`src/rtl/reset_sequencer.sv`:
```
// Staged reset release: memories first, then core, then ready.
// Also runs soft core resets through a level req / pulse ack handshake.
module reset_sequencer #(
  parameter int HOLD_CYCLES       = 16,
  parameter int STAGE_DELAY       = 8,
  parameter int SOFT_PULSE_CYCLES = 4
) (
  input  logic clk,
  input  logic reset,
  input  logic clk_locked,
  input  logic soft_reset_req,
  output logic soft_reset_ack,
  output logic reset_mem,
  output logic reset_core,
  output logic ready
);

  localparam int MAX_AB =
    (HOLD_CYCLES > STAGE_DELAY) ? HOLD_CYCLES : STAGE_DELAY;
  localparam int MAX_ALL =
    (MAX_AB > SOFT_PULSE_CYCLES) ? MAX_AB : SOFT_PULSE_CYCLES;
  localparam int CW = $clog2(MAX_ALL + 1);

  localparam logic [CW-1:0] HOLD_LAST  = CW'(HOLD_CYCLES - 1);
  localparam logic [CW-1:0] STAGE_LAST = CW'(STAGE_DELAY - 1);
  localparam logic [CW-1:0] SOFT_LAST  = CW'(SOFT_PULSE_CYCLES - 1);

  if (HOLD_CYCLES < 1) begin : g_bad_hold
    $error("HOLD_CYCLES must be >= 1");
  end
  if (STAGE_DELAY < 1) begin : g_bad_stage
    $error("STAGE_DELAY must be >= 1");
  end
  if (SOFT_PULSE_CYCLES < 1) begin : g_bad_soft
    $error("SOFT_PULSE_CYCLES must be >= 1");
  end

  typedef enum logic [1:0] {
    HOLD,
    MEM_UP,
    RUN,
    SOFT
  } state_t;

  state_t        state;
  logic [CW-1:0] cnt;
  logic          armed;
  logic          soft_done;

  always_ff @(posedge clk) begin
    if (reset) begin
      state          <= HOLD;
      cnt            <= '0;
      reset_mem      <= 1'b1;
      reset_core     <= 1'b1;
      ready          <= 1'b0;
      soft_reset_ack <= 1'b0;
      soft_done      <= 1'b0;
      armed          <= 1'b1;
    end else begin
      soft_reset_ack <= 1'b0;
      if (!soft_reset_req) armed <= 1'b1;
      // lock loss outside HOLD restarts the whole sequence
      if (!clk_locked && state != HOLD) begin
        state      <= HOLD;
        cnt        <= '0;
        reset_mem  <= 1'b1;
        reset_core <= 1'b1;
        ready      <= 1'b0;
        soft_done  <= 1'b0;
      end else begin
        unique case (state)
          HOLD: begin
            if (!clk_locked) begin
              cnt <= '0;
            end else if (cnt == HOLD_LAST) begin
              reset_mem <= 1'b0;
              cnt       <= '0;
              state     <= MEM_UP;
            end else begin
              cnt <= cnt + CW'(1);
            end
          end
          MEM_UP: begin
            if (cnt == STAGE_LAST) begin
              reset_core <= 1'b0;
              cnt        <= '0;
              state      <= RUN;
            end else begin
              cnt <= cnt + CW'(1);
            end
          end
          RUN: begin
            soft_reset_ack <= soft_done;
            soft_done      <= 1'b0;
            if (soft_reset_req && armed) begin
              reset_core <= 1'b1;
              ready      <= 1'b0;
              armed      <= 1'b0;
              cnt        <= '0;
              state      <= SOFT;
            end else begin
              ready <= 1'b1;
            end
          end
          SOFT: begin
            if (cnt == SOFT_LAST) begin
              reset_core <= 1'b0;
              soft_done  <= 1'b1;
              cnt        <= '0;
              state      <= RUN;
            end else begin
              cnt <= cnt + CW'(1);
            end
          end
          default: state <= HOLD;
        endcase
      end
    end
  end

endmodule

```
`config.mk`:
```
export PLATFORM = asap7
export DESIGN_NAME = reset_sequencer
export DESIGN_NICKNAME = d
export VERILOG_FILES = /design/src/rtl/reset_sequencer.sv
export SDC_FILE = /design/constraint.sdc
export NUM_CORES = 1
export LEC_CHECK = 0
export ABC_AREA = 1
export ABC_CLOCK_PERIOD_IN_PS = 610
export BUFFER_PORTS_ARGS = -buffer_cell BUFx4_ASAP7_75t_R
export CORE_MARGIN = 2.5
export CORE_UTILIZATION = 46
export CORNER = TC
export CTS_CLUSTER_DIAMETER = 10
export DETAILED_ROUTE_END_ITERATION = 16
export GPL_ROUTABILITY_DRIVEN = 0
export PLACE_DENSITY = 0.68
export SETUP_SLACK_MARGIN = 20.0
export SYNTH_ARGS = -nofsm -noshare
export SYNTH_HDL_FRONTEND = slang
export SYNTH_SLANG_ARGS = --single-unit
export TNS_END_PERCENT = 100
```
`constraint.sdc`:
```
# times in ps, capacitances in fF
create_clock -name clk -period 610 [get_ports clk]
set_input_delay 61 -clock clk [delete_from_list [all_inputs] [get_ports clk]]
set_output_delay 61 -clock clk [all_outputs]
set_load 5 [all_outputs]
```
`asap7_excerpts/config.mk`:
```
# Excerpt of asap7/config.mk
# A value set with ?= is a default, which the design's own settings replace.
export DONT_USE_CELLS          = *x1p*_ASAP7* *xp*_ASAP7*
export DONT_USE_CELLS          += SDF* ICG*
export MIN_ROUTING_LAYER       ?= M2
export MIN_CLK_ROUTING_LAYER   ?= M4
export MAX_ROUTING_LAYER       ?= M7
```
`asap7_excerpts/tech.lef`:
```
# Excerpt of asap7/lef/asap7_tech_1x_201209.lef
LAYER M2
  TYPE ROUTING ;
  DIRECTION HORIZONTAL ;
  WIDTH 0.018 ;
  PITCH 0.045 0.036 ;
END M2
LAYER M3
  TYPE ROUTING ;
  DIRECTION VERTICAL ;
  PITCH 0.036 ;
  WIDTH 0.018 ;
END M3
LAYER M4
  TYPE ROUTING ;
  DIRECTION HORIZONTAL ;
  PITCH 0.048 ;
  WIDTH 0.024 ;
END M4
LAYER M5
  TYPE ROUTING ;
  DIRECTION VERTICAL ;
  PITCH 0.048 ;
  WIDTH 0.024 ;
END M5
LAYER M6
  TYPE ROUTING ;
  DIRECTION HORIZONTAL ;
  PITCH 0.064 ;
  WIDTH 0.032 ;
END M6
LAYER M7
  TYPE ROUTING ;
  DIRECTION VERTICAL ;
  PITCH 0.064 ;
  WIDTH 0.032 ;
  TYPE ROUTING ;
  DIRECTION VERTICAL ;
END M7
# Excerpt of asap7/lef/asap7sc7p5t_28_R_1x_220121a.lef
SITE asap7sc7p5t
  CLASS CORE ;
  SIZE 0.054 BY 0.270 ;
END asap7sc7p5t
```
`asap7_excerpts/setRC.tcl`:
```
# Excerpt of asap7/setRC.tcl
# Resistance in kohm and capacitance in fF, per um of wire. Final timing uses extracted values instead.
set_layer_rc -layer M2 -resistance 4.62311E-02 -capacitance 1.84542E-01
set_layer_rc -layer M3 -resistance 3.63251E-02 -capacitance 1.53955E-01
set_layer_rc -layer M4 -resistance 2.03083E-02 -capacitance 1.89434E-01
set_layer_rc -layer M5 -resistance 1.93005E-02 -capacitance 1.71593E-01
set_layer_rc -layer M6 -resistance 1.18619E-02 -capacitance 1.76146E-01
set_layer_rc -layer M7 -resistance 1.25311E-02 -capacitance 1.47030E-01
set_wire_rc -signal -resistance 3.23151E-02 -capacitance 1.73323E-01
set_wire_rc -clock -resistance 5.13971E-02 -capacitance 1.44549E-01
```
`asap7_excerpts/cells.lib`:
```
/* Excerpt of the cell library that the flow read, with its values unchanged. Cells: for some kinds
   of gate, the type with the most total area after synthesis (run 1). Some cells of the worst setup
   path after synthesis (run 1) are included. Delay tables are given for some arcs of that path. The
   other tables are samples, cut to their first index points. All files have the units and
   conditions of the first. Everything else is left out. */
/* asap7/lib/NLDM/asap7sc7p5t_AO_RVT_TT_nldm_211120.lib.gz */
library (asap7sc7p5t_AO_RVT_TT_nldm_211120) {
  delay_model : table_lookup;
  capacitive_load_unit (1,ff);
  leakage_power_unit : "1pW";
  time_unit : "1ps";
  voltage_unit : "1V";
  nom_temperature : 25;
  nom_voltage : 0.7;
  operating_conditions (PVT_0P7V_25C) {
    process : 1;
    temperature : 25;
    voltage : 0.7;
  }
  power_lut_template (power_template_7x7_x1) {
    variable_1 : input_transition_time;
    variable_2 : total_output_net_capacitance;
  }
  cell (AOI21x1_ASAP7_75t_R) {
    area : 0.11664;
    leakage_power () {
      value : 126.959;
    }
    pin (Y) {
      direction : output;
      function : "(!A1 * !B) + (!A2 * !B)";
      max_capacitance : 23.04;
      internal_power () {
        related_pin : "B";
        when : "(!A1 * !A2)";
        rise_power (power_template_7x7_x1) {
          index_1 ("5, 10");
          index_2 ("0.36, 0.72, 1.44");
          values ( \
            "0.253657, 0.257604, 0.26242", \
            "0.247912, 0.252821, 0.257262" \
          );
        }
      }
    }
    pin (A1) {
      direction : input;
      capacitance : 1.11252;
    }
    pin (A2) {
      direction : input;
      capacitance : 0.963289;
    }
    pin (B) {
      direction : input;
      capacitance : 1.13437;
    }
  }
}
/* asap7/lib/NLDM/asap7sc7p5t_INVBUF_RVT_TT_nldm_220122.lib.gz */
library (asap7sc7p5t_INVBUF_RVT_TT_nldm_211120) {
  lu_table_template (delay_template_7x7_x1) {
    variable_1 : input_net_transition;
    variable_2 : total_output_net_capacitance;
  }
  cell (INVx5_ASAP7_75t_R) {
    area : 0.10206;
    pin (Y) {
      direction : output;
      function : "!A";
      max_capacitance : 184.32;
      timing () {
        related_pin : "A";
        timing_sense : negative_unate;
        timing_type : combinational;
        cell_rise (delay_template_7x7_x1) {
          index_1 ("5, 10, 20, 40, 80, 160, 320");
          index_2 ("2.88, 5.76, 11.52, 23.04, 46.08, 92.16, 184.32");
          values ( \
            "6.07699, 8.45419, 13.1242, 22.3235, 40.7127, 77.4912, 151.029", \
            "7.86283, 10.3003, 14.9342, 24.1647, 42.5164, 79.2894, 152.796", \
            "10.396, 13.6322, 18.6898, 27.8159, 46.337, 83.1016, 156.507", \
            "13.8627, 18.4145, 25.2708, 35.5422, 53.9914, 90.9095, 164.131", \
            "18.6264, 24.9926, 34.5325, 48.3537, 69.0768, 105.724, 178.865", \
            "25.1195, 33.8131, 47.0481, 66.3447, 94.802, 136.269, 209.942", \
            "34.117, 45.9041, 64.0148, 91.1463, 129.657, 187.087, 271.032" \
          );
        }
      }
    }
    pin (A) {
      direction : input;
      capacitance : 2.90749;
    }
  }
}
/* asap7/lib/NLDM/asap7sc7p5t_OA_RVT_TT_nldm_211120.lib.gz */
library (asap7sc7p5t_OA_RVT_TT_nldm_211120) {
  lu_table_template (delay_template_7x7_x1) {
    variable_1 : input_net_transition;
    variable_2 : total_output_net_capacitance;
  }
  cell (OAI21x1_ASAP7_75t_R) {
    area : 0.11664;
    leakage_power () {
      value : 140.085;
    }
    pin (Y) {
      direction : output;
      function : "(!A1 * !A2) + (!B)";
      max_capacitance : 46.08;
      timing () {
        related_pin : "A2";
        timing_sense : negative_unate;
        timing_type : combinational;
        cell_fall (delay_template_7x7_x1) {
          index_1 ("5, 10, 20, 40, 80, 160, 320");
          index_2 ("0.72, 1.44, 2.88, 5.76, 11.52, 23.04, 46.08");
          values ( \
            "7.93771, 10.0274, 14.1564, 22.3488, 38.6922, 71.3622, 136.674", \
            "9.15038, 11.2579, 15.4091, 23.6117, 39.9646, 72.624, 137.934", \
            "11.1191, 13.4981, 17.8524, 26.0543, 42.4635, 75.1129, 140.378", \
            "14.0621, 16.9359, 21.9755, 30.9006, 47.2554, 79.7916, 145.194", \
            "17.9028, 21.7487, 28.0838, 38.6772, 56.7831, 89.4328, 155.082", \
            "22.6691, 27.8013, 36.4449, 50.1675, 72.1214, 108.749, 174.267", \
            "28.2211, 35.3071, 47.0391, 65.5644, 94.2023, 138.655, 212.516" \
          );
        }
      }
    }
    pin (A1) {
      direction : input;
      capacitance : 1.1124;
    }
    pin (A2) {
      direction : input;
      capacitance : 0.952497;
    }
    pin (B) {
      direction : input;
      capacitance : 1.25069;
    }
  }
}
/* asap7/lib/NLDM/asap7sc7p5t_SEQ_RVT_TT_nldm_220123.lib */
library (asap7sc7p5t_SEQ_RVT_TT_nldm_220123) {
  power_lut_template (passive_power_template_7x1) {
    variable_1 : input_transition_time;
  }
  cell (DFFHQNx1_ASAP7_75t_R) {
    area : 0.2916;
    leakage_power () {
      value : 229.737;
    }
    pin (QN) {
      direction : output;
      function : "IQN";
      max_capacitance : 46.08;
    }
    pin (CLK) {
      direction : input;
      capacitance : 0.474736;
      internal_power () {
        when : "(!D * !QN)";
        fall_power (passive_power_template_7x1) {
          index_1 ("5, 10");
          values ( \
            "0.573837, 0.570405" \
          );
        }
      }
    }
    pin (D) {
      direction : input;
      capacitance : 0.558822;
    }
    ff (IQN,IQNN) {
      clocked_on : "CLK";
      next_state : "!D";
    }
  }
}
/* asap7/lib/NLDM/asap7sc7p5t_SIMPLE_RVT_TT_nldm_211120.lib.gz */
library (asap7sc7p5t_SIMPLE_RVT_TT_nldm_211120) {
  lu_table_template (delay_template_7x7_x1) {
    variable_1 : input_net_transition;
    variable_2 : total_output_net_capacitance;
  }
  cell (NAND3x1_ASAP7_75t_R) {
    area : 0.16038;
    pin (Y) {
      direction : output;
      function : "(!A) + (!B) + (!C)";
      max_capacitance : 46.08;
      timing () {
        related_pin : "C";
        timing_sense : negative_unate;
        timing_type : combinational;
        cell_rise (delay_template_7x7_x1) {
          index_1 ("5, 10, 20, 40, 80, 160, 320");
          index_2 ("0.72, 1.44, 2.88, 5.76, 11.52, 23.04, 46.08");
          values ( \
            "14.3308, 17.3499, 23.2327, 34.827, 57.7719, 103.452, 194.66", \
            "15.9856, 19.0814, 24.9986, 36.5961, 59.5413, 105.156, 196.358", \
            "19.6811, 22.6392, 28.6298, 40.2917, 63.1723, 108.762, 199.952", \
            "26.6235, 30.1082, 36.1532, 47.869, 70.7125, 116.105, 207.285", \
            "36.7988, 41.532, 49.5741, 63.0494, 86.2338, 131.619, 222.094", \
            "51.4997, 57.6009, 69.02, 86.9376, 115.85, 161.586, 252.405", \
            "73.8388, 82.1923, 96.8506, 121.216, 160.537, 220.187, 313.753" \
          );
        }
      }
    }
    pin (A) {
      direction : input;
      capacitance : 1.29358;
    }
    pin (B) {
      direction : input;
      capacitance : 1.26033;
    }
    pin (C) {
      direction : input;
      capacitance : 1.208;
    }
  }
}
```
# The excerpt's cells in the synthesized netlist (run 1)
[synth_cell_usage]
columns = ["cell_type", "count", "area_um2"]
rows = [
  ["DFFHQNx1", 13, 3.791],
  ["AOI21x1", 11, 1.283],
  ["OAI21x1", 9, 1.050],
  ["NAND3x1", 4, 0.642],
  ["INVx5", 1, 0.102],
  ["other types (18)", 63, 5.161],
  ["all cells", 101, 12.028],
]

# Worst setup path after synthesis (run 1), arc by arc
# OpenSTA, ideal clock, no wires.
[synth_path_start]
kind = "register to register"
launch_clk_at_ps = 0.0
[synth_arcs]
columns = ["cell_type", "arc", "edges", "input_transition_ps", "fanout", "load_cap_fF", "cell_delay_ps"]
rows = [
  ["DFFHQNx1", "CLK -> QN", "rise -> fall", 0.0, 1, 1.20, 47.2],
  ["BUFx6f", "A -> Y", "fall -> fall", 22.9, 6, 7.18, 25.3],
  ["INVx5", "A -> Y", "fall -> rise", 13.1, 3, 3.63, 9.3],
  ["NAND2x2", "B -> Y", "rise -> fall", 10.3, 5, 3.84, 12.0],
  ["AOI21x1", "B -> Y", "fall -> rise", 22.1, 7, 8.80, 47.3],
  ["INVx4", "A -> Y", "rise -> fall", 81.7, 4, 4.26, 19.8],
  ["NAND3x1", "C -> Y", "fall -> rise", 23.2, 1, 0.95, 21.8],
  ["OAI21x1", "A2 -> Y", "rise -> fall", 23.4, 1, 1.85, 15.3],
  ["NAND2x2", "A -> Y", "fall -> rise", 27.1, 1, 0.56, 15.5],
]
[synth_capture]
arrival_time_ps = 213.5
t_required_ps = 589.3
slack_ps = 375.8

==> impl_metrics.csv, run 1 <==
group,metric,value,unit
outcome,outcome,"finished clean",
power_and_ir_drop,clockPowerShare,0.335,
clock_tree,numCtsBuffers,3,
clock_tree,cts_resized,0,
cells_and_area,drive_gt1_frac,0.202,
sta,max_clock_freq,3.80,GHz
synthesis,ys_seq_elements,13,
global_route,grt_max_degree,8,
cells_and_area,num_antenna_cells,0,
synthesis,synth_comb_area_leader,"simple AND/OR/NAND/NOR gates",
floorplan,io_pins,8,
cells_and_area,multi_input_area,6.65,µm²
floorplan,rows,18,
sta,clock_skew,2.59,ps
detailed_routing,first_iter_violations,8,
cells_and_area,area_growth,14.1,%
global_route,grt_overflow,0,
power_and_ir_drop,pwr-share-comb,0.084,
sta,rsz0062_at_grt,"no",
synthesis,synth_area,12.0,µm²
synthesis,yosysWarningCount,1,
sta,hold_viol_final,0,
global_route,grt_pass1_wl,339,µm
placement,dpl_cell_area,13.4,µm²
cells_and_area,final_util,0.562,
floorplan,core,24.4,µm²
cells_and_area,n_fill_cell,152,
synthesis,synthCells,101,
synthesis,synth_xor_area_frac,0.0133,
critical_path,critPathArrivalTime,293,ps
detailed_routing,drc_errors,0,
placement,port_buffers,7,
detailed_routing,wl_per_cell,1.31,µm
hold_path,hold_path.class,"primary input to flip-flop",
floorplan,die_w,10.1,µm
power_and_ir_drop,leakage,0.0122,µW
synthesis,synth_adder_area_share,0,
synthesis,synth.distinct_cells,23,
synthesis,synth_fp_nets,105,
cells_and_area,stdcell_area,13.7,µm²
floorplan,die_area,102,µm²
floorplan,start_util,0.493,
clock_tree,clk_latency,42,ps
synthesis,yosysTopAreaCell,"DFFHQNx1",
detailed_routing,first_pass_iters,2,
clock_tree,cts_tree,"built",
detailed_routing,via_count,748,
synthesis,avgSynthCellArea,0.119,µm²
synthesis,synth_compound_area_frac,0.262,
sta,finalMaxSlewViolations,0,
global_route,grt_pass1_vias,760,
synthesis,yosysSeqAreaShare,0.315,
clock_tree,cts.sinks,13,
clock_tree,ctsHoldBuffers,0,
placement,hpwl,167,µm
power_and_ir_drop,netSwitchingPower,11.0,µW
cells_and_area,seqCellArea,3.79,µm²
global_route,track_usage,0.0259,
clock_tree,htree_num_levels,1,
sta,timing.slew.headroom,0.710,
sta,setup_viol,0,
detailed_routing,drt-total-wl,190,µm
hold_path,worstHoldPathCells,2,
power_and_ir_drop,seq_power_share,0.581,
critical_path,crit_required,639,ps
detailed_routing,ant_nets,0,
cells_and_area,nets,114,
clock_tree,cts_setup_buffers,0,
clock_tree,clock-root-buffer,"BUFx2",
critical_path,startpoint_type,"flip-flop",
power_and_ir_drop,worst_ir_drop_vdd,1850,µV
synthesis,synth_top_cell_area_share,0.315,
critical_path,worst-setup-path-type,"flip-flop to flip-flop",
power_and_ir_drop,cellPowerDensity,3260,nW/µm²
floorplan,die_h,10.1,µm
critical_path,regToRegSetupSlack,347,ps
critical_path,worst_r2r_path_depth,6,
sta,finalCritPeriodShare,0.432,
detailed_routing,viasPerCell,5.16,
critical_path,worstSetupEndpointType,"flip-flop",
synthesis,synth_area_leaders,"DFFHQNx1 32%, AOI21x1 11%, OAI21x1 8.7%",
sta,min_period,263,ps
power_and_ir_drop,power.share.switching,0.247,
critical_path,crit_fanout,7,
clock_tree,clock_path_buffers,2,
power_and_ir_drop,power.internal,33.6,µW
flow_run,max_cap_viol_count,0,
synthesis,synthSimpleGateAreaFrac,0.278,
clock_tree,cts.clk_slew.worst_paths,24,ps
sta,tightest_slew,92.7,ps
sta,finalSetupTns,0,ps
## metrics by stage
step | total power [µW] | hold slack, ps | instances | setup slack [ps]
finish | 44.7 | 44.0 | 145 | 347
global route | 46.3 | 41.7 | 145 | 333
CTS | 45.0 | 43.0 | 145 | 345
detailed placement | 30.8 | 63.0 | 141 | 342
global placement | 30.9 | 62.4 | 141 | 341
floorplan | 30.3 | 59.4 | 101 | 376
## power by group through the flow
stage / Combinational [µW] / Clock (µW) / Sequential, µW
finish: 3.76 / 14.9 / 26.0
global route: 3.99 / 16.3 / 26.0
CTS: 3.81 / 15.2 / 26.0
detailed placement: 3.80 / 0 / 27.0
global placement: 3.82 / 0 / 27.0
floorplan: 3.62 / 0 / 26.7
## flip-flops by register name, summed over array words and instances, names as in the netlist
signal          flops
reset_mem           1
reset_core          1
state               2
soft_done           1
ready               1
armed               1
soft_reset_ack      1
cnt                 5
## cells in the mapped netlist (all sizes together)
library cell,count
INV,25
DFFHQN,13
AOI21,11
NAND2,10
OAI21,9
NOR2,8
AO21,5
NAND3,4
BUF,3
AND3,2
NOR3,2
OA21,2
OR3,2
AND2,1
AND4,1
AOI211,1
OR2,1
XOR2,1
## final timing paths
kind | from | to
worst max-delay path | state[1]$_SDFFE_PP0P_ | state[0]$_SDFFE_PP0P_
worst min-delay path | clk_locked | soft_reset_ack$_SDFF_PP0_
worst max register to register | state[1]$_SDFFE_PP0P_ | state[0]$_SDFFE_PP0P_
worst min register to register | reset_core$_SDFFE_PP1P_ | reset_core$_SDFFE_PP1P_
## per-layer routing
layer | GRT usage | vias up | wire [µm]
M1 | - | 331 | -
M2 | 0.0553 | 382 | 79
M3 | 0.0504 | 28 | 91
M4 | 0.0152 | 7 | 15
M5 | 0.00487 | 0 | 3
M6 | 0 | 0 | 0
M7 | 0 | - | 0
## cell type report
type / count / share of cell area
Tap cell: 36 / 0.0765
Sequential cell: 13 / 0.276
Multi-Input combinational cell: 60 / 0.485
Inverter: 25 / 0.0893
Clock buffer: 4 / 0.0213
Timing Repair Buffer: 7 / 0.0521
## worst max-delay path: stages (launching register included)
cell and delay (ps):
DFFHQNx1 86, AND2x2 37, INVx1 15, AO21x1 50, INVx3 29, OAI21x1 16
AOI211x1 15
## layout by cell type (no fill, tap or decap)
master,synthesis,layout
INVx5,1,1
INVx4,1,1
NAND3x1,4,4
AND2x2,1,1
INVx1,22,22
BUFx4,0,7
DFFHQNx1,13,13
AND3x1,2,2
AOI21x1,11,11
AOI211x1,1,1
NAND2x1,7,7
XOR2x2,1,1
NAND2x2,3,3
INVx3,1,1
OAI21x1,9,9
OR2x2,1,1
NOR2x1,8,8
AND4x1,1,1
AO21x1,5,5
BUFx2,1,4
NOR3x1,2,2
OR3x1,2,2
OA21x2,2,2
## kinds of logic (layout without fill, tap and decap cells)
logic type                count (synthesis)  count (layout)
DFF                                      13              13
xor gates and xnor gates                  1               1
and+or+nand+nor                          31              31
AOI/OAI and AO/OA                        28              28
buffers and inverters                    28              36
No activity file was read; power rests on OpenSTA's default activity.
==> run 2: changes to the inputs <==
ABC_CLOCK_PERIOD_IN_PS = 255   (was 610)
clock period = 255 ps   (was 610 ps; I/O delays follow)
==> impl_metrics.csv, run 2 (synthesized netlist as in run 1, its figures left out) <==
group,metric,value,unit
placement,port_buffers,7,
global_route,grt_pass1_vias,779,
global_route,track_usage,0.0261,
sta,max_clock_freq,4.43,GHz
cells_and_area,num_antenna_cells,0,
outcome,outcome,"finished clean",
detailed_routing,wl_per_cell,1.32,µm
floorplan,die_w,10.1,µm
sta,min_period,226,ps
critical_path,worst-setup-path-type,"flip-flop to flip-flop",
critical_path,crit_fanout,5,
sta,timing.slew.headroom,0.781,
cells_and_area,nets,120,
clock_tree,cts.clk_slew.worst_paths,24,ps
floorplan,die_h,10.1,µm
power_and_ir_drop,cellPowerDensity,7520,nW/µm²
power_and_ir_drop,leakage,0.0135,µW
global_route,grt_pass1_wl,340,µm
sta,tightest_slew,70.2,ps
placement,dp_cells,146,
detailed_routing,ant_nets,0,
cells_and_area,final_cell_mix,"22 x INVx1, 13 x DFFHQNx1, 11 x AOI21x1, 9 x OAI21x1, 8 x NOR2x1",
cells_and_area,finalNonFillerCells,151,
sta,hold_viol_final,0,
global_route,grt_max_degree,8,
detailed_routing,via_count,772,
clock_tree,ctsHoldBuffers,0,
detailed_routing,first_iter_violations,19,
sta,finalSetupTns,0,ps
cells_and_area,largest_register,"cnt",
critical_path,crit_required,286,ps
sta,setup_viol,0,
cells_and_area,largest_reg_flops,5,
sta,finalCritPeriodShare,0.885,
clock_tree,clock_path_buffers,2,
hold_path,hold_path.class,"primary input to flip-flop",
detailed_routing,first_pass_iters,2,
cells_and_area,area_growth,19.6,%
floorplan,io_pins,8,
detailed_routing,drc_errors,0,
hold_path,worstHoldPathCells,2,
floorplan,core,24.4,µm²
clock_tree,clock-root-buffer,"BUFx2",
sta,finalMaxSlewViolations,0,
floorplan,rows,18,
cells_and_area,drive_gt1_frac,0.261,
cells_and_area,layout_commonest_cell,"INVx1",
detailed_routing,drt-total-wl,200,µm
global_route,grt_overflow,0,
placement,hpwl,175,µm
sta,clock_skew,2.70,ps
clock_tree,clk_latency,42,ps
flow_run,max_cap_viol_count,0,
critical_path,worst_r2r_path_depth,7,
critical_path,crit_path_frequent_cell,"NAND2x2",
clock_tree,htree_num_levels,1,
floorplan,die_area,102,µm²
sta,rsz0062_at_grt,"no",
cells_and_area,n_fill_cell,135,
floorplan,start_util,0.493,
critical_path,worstSetupEndpointType,"flip-flop",
cells_and_area,reg_top3,"cnt (5), state (2)",
critical_path,startpoint_type,"flip-flop",
clock_tree,numCtsBuffers,3,
clock_tree,cts.sinks,13,
critical_path,critPathMaxStageDelay,70,ps
critical_path,critPathArrivalTime,257,ps
detailed_routing,viasPerCell,5.11,
clock_tree,cts_tree,"built",
power_and_ir_drop,worst_ir_drop_vdd,3340,µV
critical_path,path_cells,"INVx5, NAND2x2, AOI21x1, INVx4, NAND3x2, OAI21x1, NAND2x2",
critical_path,crit_slowest_cell,"DFFHQNx1",
run 2: final timing paths:
kind	from	to	slack, ps
max	state[1]$_SDFFE_PP0P_	reset_core$_SDFFE_PP1P_	29
max reg2reg	state[1]$_SDFFE_PP0P_	reset_core$_SDFFE_PP1P_	29
min reg2reg	soft_done$_SDFFE_PP0P_	soft_reset_ack$_SDFF_PP0_	61
min	clk_locked	soft_reset_ack$_SDFF_PP0_	8
run 2: metrics by stage:
stage	util	setup slack [ps]	power (µW)	hold WS, ps	instance area (µm²)
after floorplan	-	20.8	72.4	29.1	12.0
after global placement	0.568	20.7	74.6	56.3	13.9
after detailed placement	0.568	19.9	74.6	56.6	13.9
after CTS	0.580	20.8	109	7.02	14.2
after global routing	0.590	18.5	111	5.62	14.4
final	0.590	29.3	108	7.87	14.4
run 2: area by class of cell:
| type | count | area, µm² | area share |
|---|---|---|---|
| Sequential cell | 13 | 3.79 | 0.263 |
| Tap cell | 36 | 1.05 | 0.0729 |
| Clock buffer | 4 | 0.292 | 0.0203 |
| Multi-Input combinational cell | 60 | 6.79 | 0.472 |
| Inverter | 25 | 1.22 | 0.0851 |
| Timing Repair Buffer | 13 | 1.24 | 0.0861 |
run 2: critical path: cells and delay by family (launching register included):
kind                   cells  cell delay (ps)
flip-flops                 1               70
AO/OA/AOI/OAI              2               56
AND/OR/NAND/NOR            3               50
buffers and inverters      2               36
run 2: power breakdown:
| group | total (µW) | switching [µW] | internal, µW |
|---|---|---|---|
| logic | 10.4 | 5.84 | 4.60 |
| registers | 61.7 | 0.940 | 60.7 |
| clock network | 36.0 | 20.1 | 15.9 |
run 2: timing repair:
| action | CTS | global route |
|---|---|---|
| setup buffers | 0 | 1 |
| setup endpoints to repair | 0 | 4 |
| gates resized for setup | 0 | 2 |
run 2: per-layer routing:
layer / vias to the layer above / routed length (µm) / track usage
M7: - / 0 / 0
M6: 0 / 0 / 0
M5: 0 / 4 / 0.00973
M4: 7 / 9 / 0.0112
M3: 18 / 98 / 0.0492
M2: 405 / 87 / 0.0571
M1: 342 / - / -
==> run 3: changes to the inputs <==
CORE_UTILIZATION = 40   (was 46)
MAX_ROUTING_LAYER = M5   (was unset)
PLACE_DENSITY = 0.61   (was 0.68)
==> impl_metrics.csv, run 3 (synthesized netlist as in run 1, its figures left out) <==
group,metric,value,unit
global_route,grt_overflow,0,
critical_path,worstSetupEndpointType,"flip-flop",
floorplan,io_pins,8,
sta,setup_ws,29.2,ps
cells_and_area,drive_gt1_frac,0.239,
global_route,grtUsagem4,0.00872,
critical_path,crit_path_frequent_cell,"AOI21x1",
clock_tree,ctsHoldBuffers,0,
cells_and_area,largest_reg_flops,5,
sta,finalCritPeriodShare,0.885,
clock_tree,cts_setup_buffers,0,
sta,timing.slew.headroom,0.800,
critical_path,path_cells,"INVx5, NAND2x2, AOI21x1, BUFx3, OAI21x1, NAND3x1, AOI21x1",
placement,dpl_cell_area,13.8,µm²
placement,dpl_worst_slack,22.8,ps
power_and_ir_drop,cellPowerDensity,7630,nW/µm²
critical_path,crit_fanout,5,
critical_path,worst_r2r_path_depth,7,
sta,rsz0062_at_grt,"no",
global_route,grt-busiest-layer,"M2",
floorplan,die_w,10.5,µm
power_and_ir_drop,leakage,0.0130,µW
floorplan,die_area,110,µm²
sta,max_clock_freq,4.43,GHz
sta,finalHoldWorstSlack,6.61,ps
cells_and_area,reg_top3,"cnt (5), state (2)",
floorplan,rows,19,
critical_path,critPathArrivalTime,256,ps
outcome,outcome,"finished clean",
clock_tree,cts_resized,0,
clock_tree,cts.clk_slew.worst_paths,26,ps
floorplan,die_h,10.5,µm
power_and_ir_drop,worst_ir_drop_vdd,3290,µV
clock_tree,cts_tree,"built",
floorplan,core,27.7,µm²
cells_and_area,nets,118,
hold_path,hold_path.class,"primary input to flip-flop",
cells_and_area,multi_input_area,6.66,µm²
power_and_ir_drop,power.total,108,µW
clock_tree,htree_num_levels,1,
cells_and_area,final_cell_mix,"22 x INVx1, 13 x DFFHQNx1, 11 x AOI21x1, 9 x OAI21x1, 8 x NOR2x1",
flow_run,max_cap_viol_count,0,
detailed_routing,viasPerCell,5.16,
global_route,grt_max_degree,8,
sta,clock_skew,3.13,ps
cells_and_area,seqCellArea,3.79,µm²
sta,hold_viol_final,0,
detailed_routing,first_pass_iters,2,
clock_tree,cts.sinks,13,
critical_path,crit_slowest_cell,"DFFHQNx1",
detailed_routing,wl_per_cell,1.36,µm
detailed_routing,first_iter_violations,4,
cells_and_area,num_antenna_cells,0,
detailed_routing,ant_nets,0,
clock_tree,clk_latency,43,ps
detailed_routing,drt-total-wl,206,µm
detailed_routing,drc_errors,0,
global_route,grt_pass1_vias,775,
global_route,grtUsagem2,0.0541,
cells_and_area,area_growth,17.6,%
detailed_routing,via_count,779,
hold_path,worstHoldPathCells,2,
critical_path,startpoint_type,"flip-flop",
sta,finalSetupTns,0,ps
placement,hpwl,175,µm
floorplan,start_util,0.434,
global_route,grt_pass1_wl,349,µm
cells_and_area,layout_commonest_cell,"INVx1",
cells_and_area,stdcell_area,14.1,µm²
global_route,m3_usage,0.0481,
global_route,track_usage,0.0323,
cells_and_area,n_fill_cell,150,
critical_path,crit_required,285,ps
critical_path,critPathMaxStageDelay,72,ps
critical_path,worst-setup-path-type,"flip-flop to flip-flop",
placement,port_buffers,7,
sta,min_period,226,ps
cells_and_area,largest_register,"cnt",
sta,setup_viol,0,
sta,tightest_slew,64.0,ps
clock_tree,clock_path_buffers,2,
clock_tree,clock-root-buffer,"BUFx2",
clock_tree,numCtsBuffers,3,
sta,finalMaxSlewViolations,0,
## run 3: cell count changes in the layout (fill, tap and decap cells not counted), sizes merged
| cell | change |
|---|---|
| BUF | -2 |
## run 3: routing by layer
| metal | wire, µm | up-vias |
|---|---|---|
| M1 | - | 339 |
| M2 | 87 | 405 |
| M3 | 100 | 28 |
| M4 | 11 | 7 |
| M5 | 6 | 0 |
| M6 | 0 | 0 |
| M7 | 0 | - |
## run 3: path summary, 6_finish.rpt
check | slack (ps) | to | from
worst max-delay path | 29 | cnt[2]$_SDFFE_PP0P_ | state[1]$_SDFFE_PP0P_
worst min-delay path | 7 | soft_reset_ack$_SDFF_PP0_ | clk_locked
worst max register to register | 29 | cnt[2]$_SDFFE_PP0P_ | state[1]$_SDFFE_PP0P_
worst min register to register | 59 | soft_reset_ack$_SDFF_PP0_ | soft_done$_SDFFE_PP0P_
## run 3: area by class of cell
type                            count  area share
Timing Repair Buffer               11      0.0753
Sequential cell                    13       0.268
Multi-Input combinational cell     60       0.471
Clock buffer                        4      0.0206
Inverter                           25      0.0866
Tap cell                           38      0.0784
## run 3: per-stage QoR
step / util / std cells
5_1_grt: 0.511 / 151
3_3_place_gp: 0.499 / 147
2_1_floorplan: - / 101
4_1_cts: 0.510 / 151
6_report: 0.511 / 151
3_5_place_dp: 0.499 / 147
## run 3: critical path, delay by kind of cell, from the launching register on
kind	cells	cell delay [ps]
flip-flops	1	72
AO/OA/AOI/OAI	3	60
buffers and inverters	2	48
AND/OR/NAND/NOR	2	32
## run 3: power by group
part / total, µW / switching, µW / internal, µW
Clock: 36.4 / 20.5 / 15.9
Combinational: 9.42 / 5.28 / 4.13
Sequential: 62.1 / 1.40 / 60.7
Total: 108 / 27.2 / 80.8
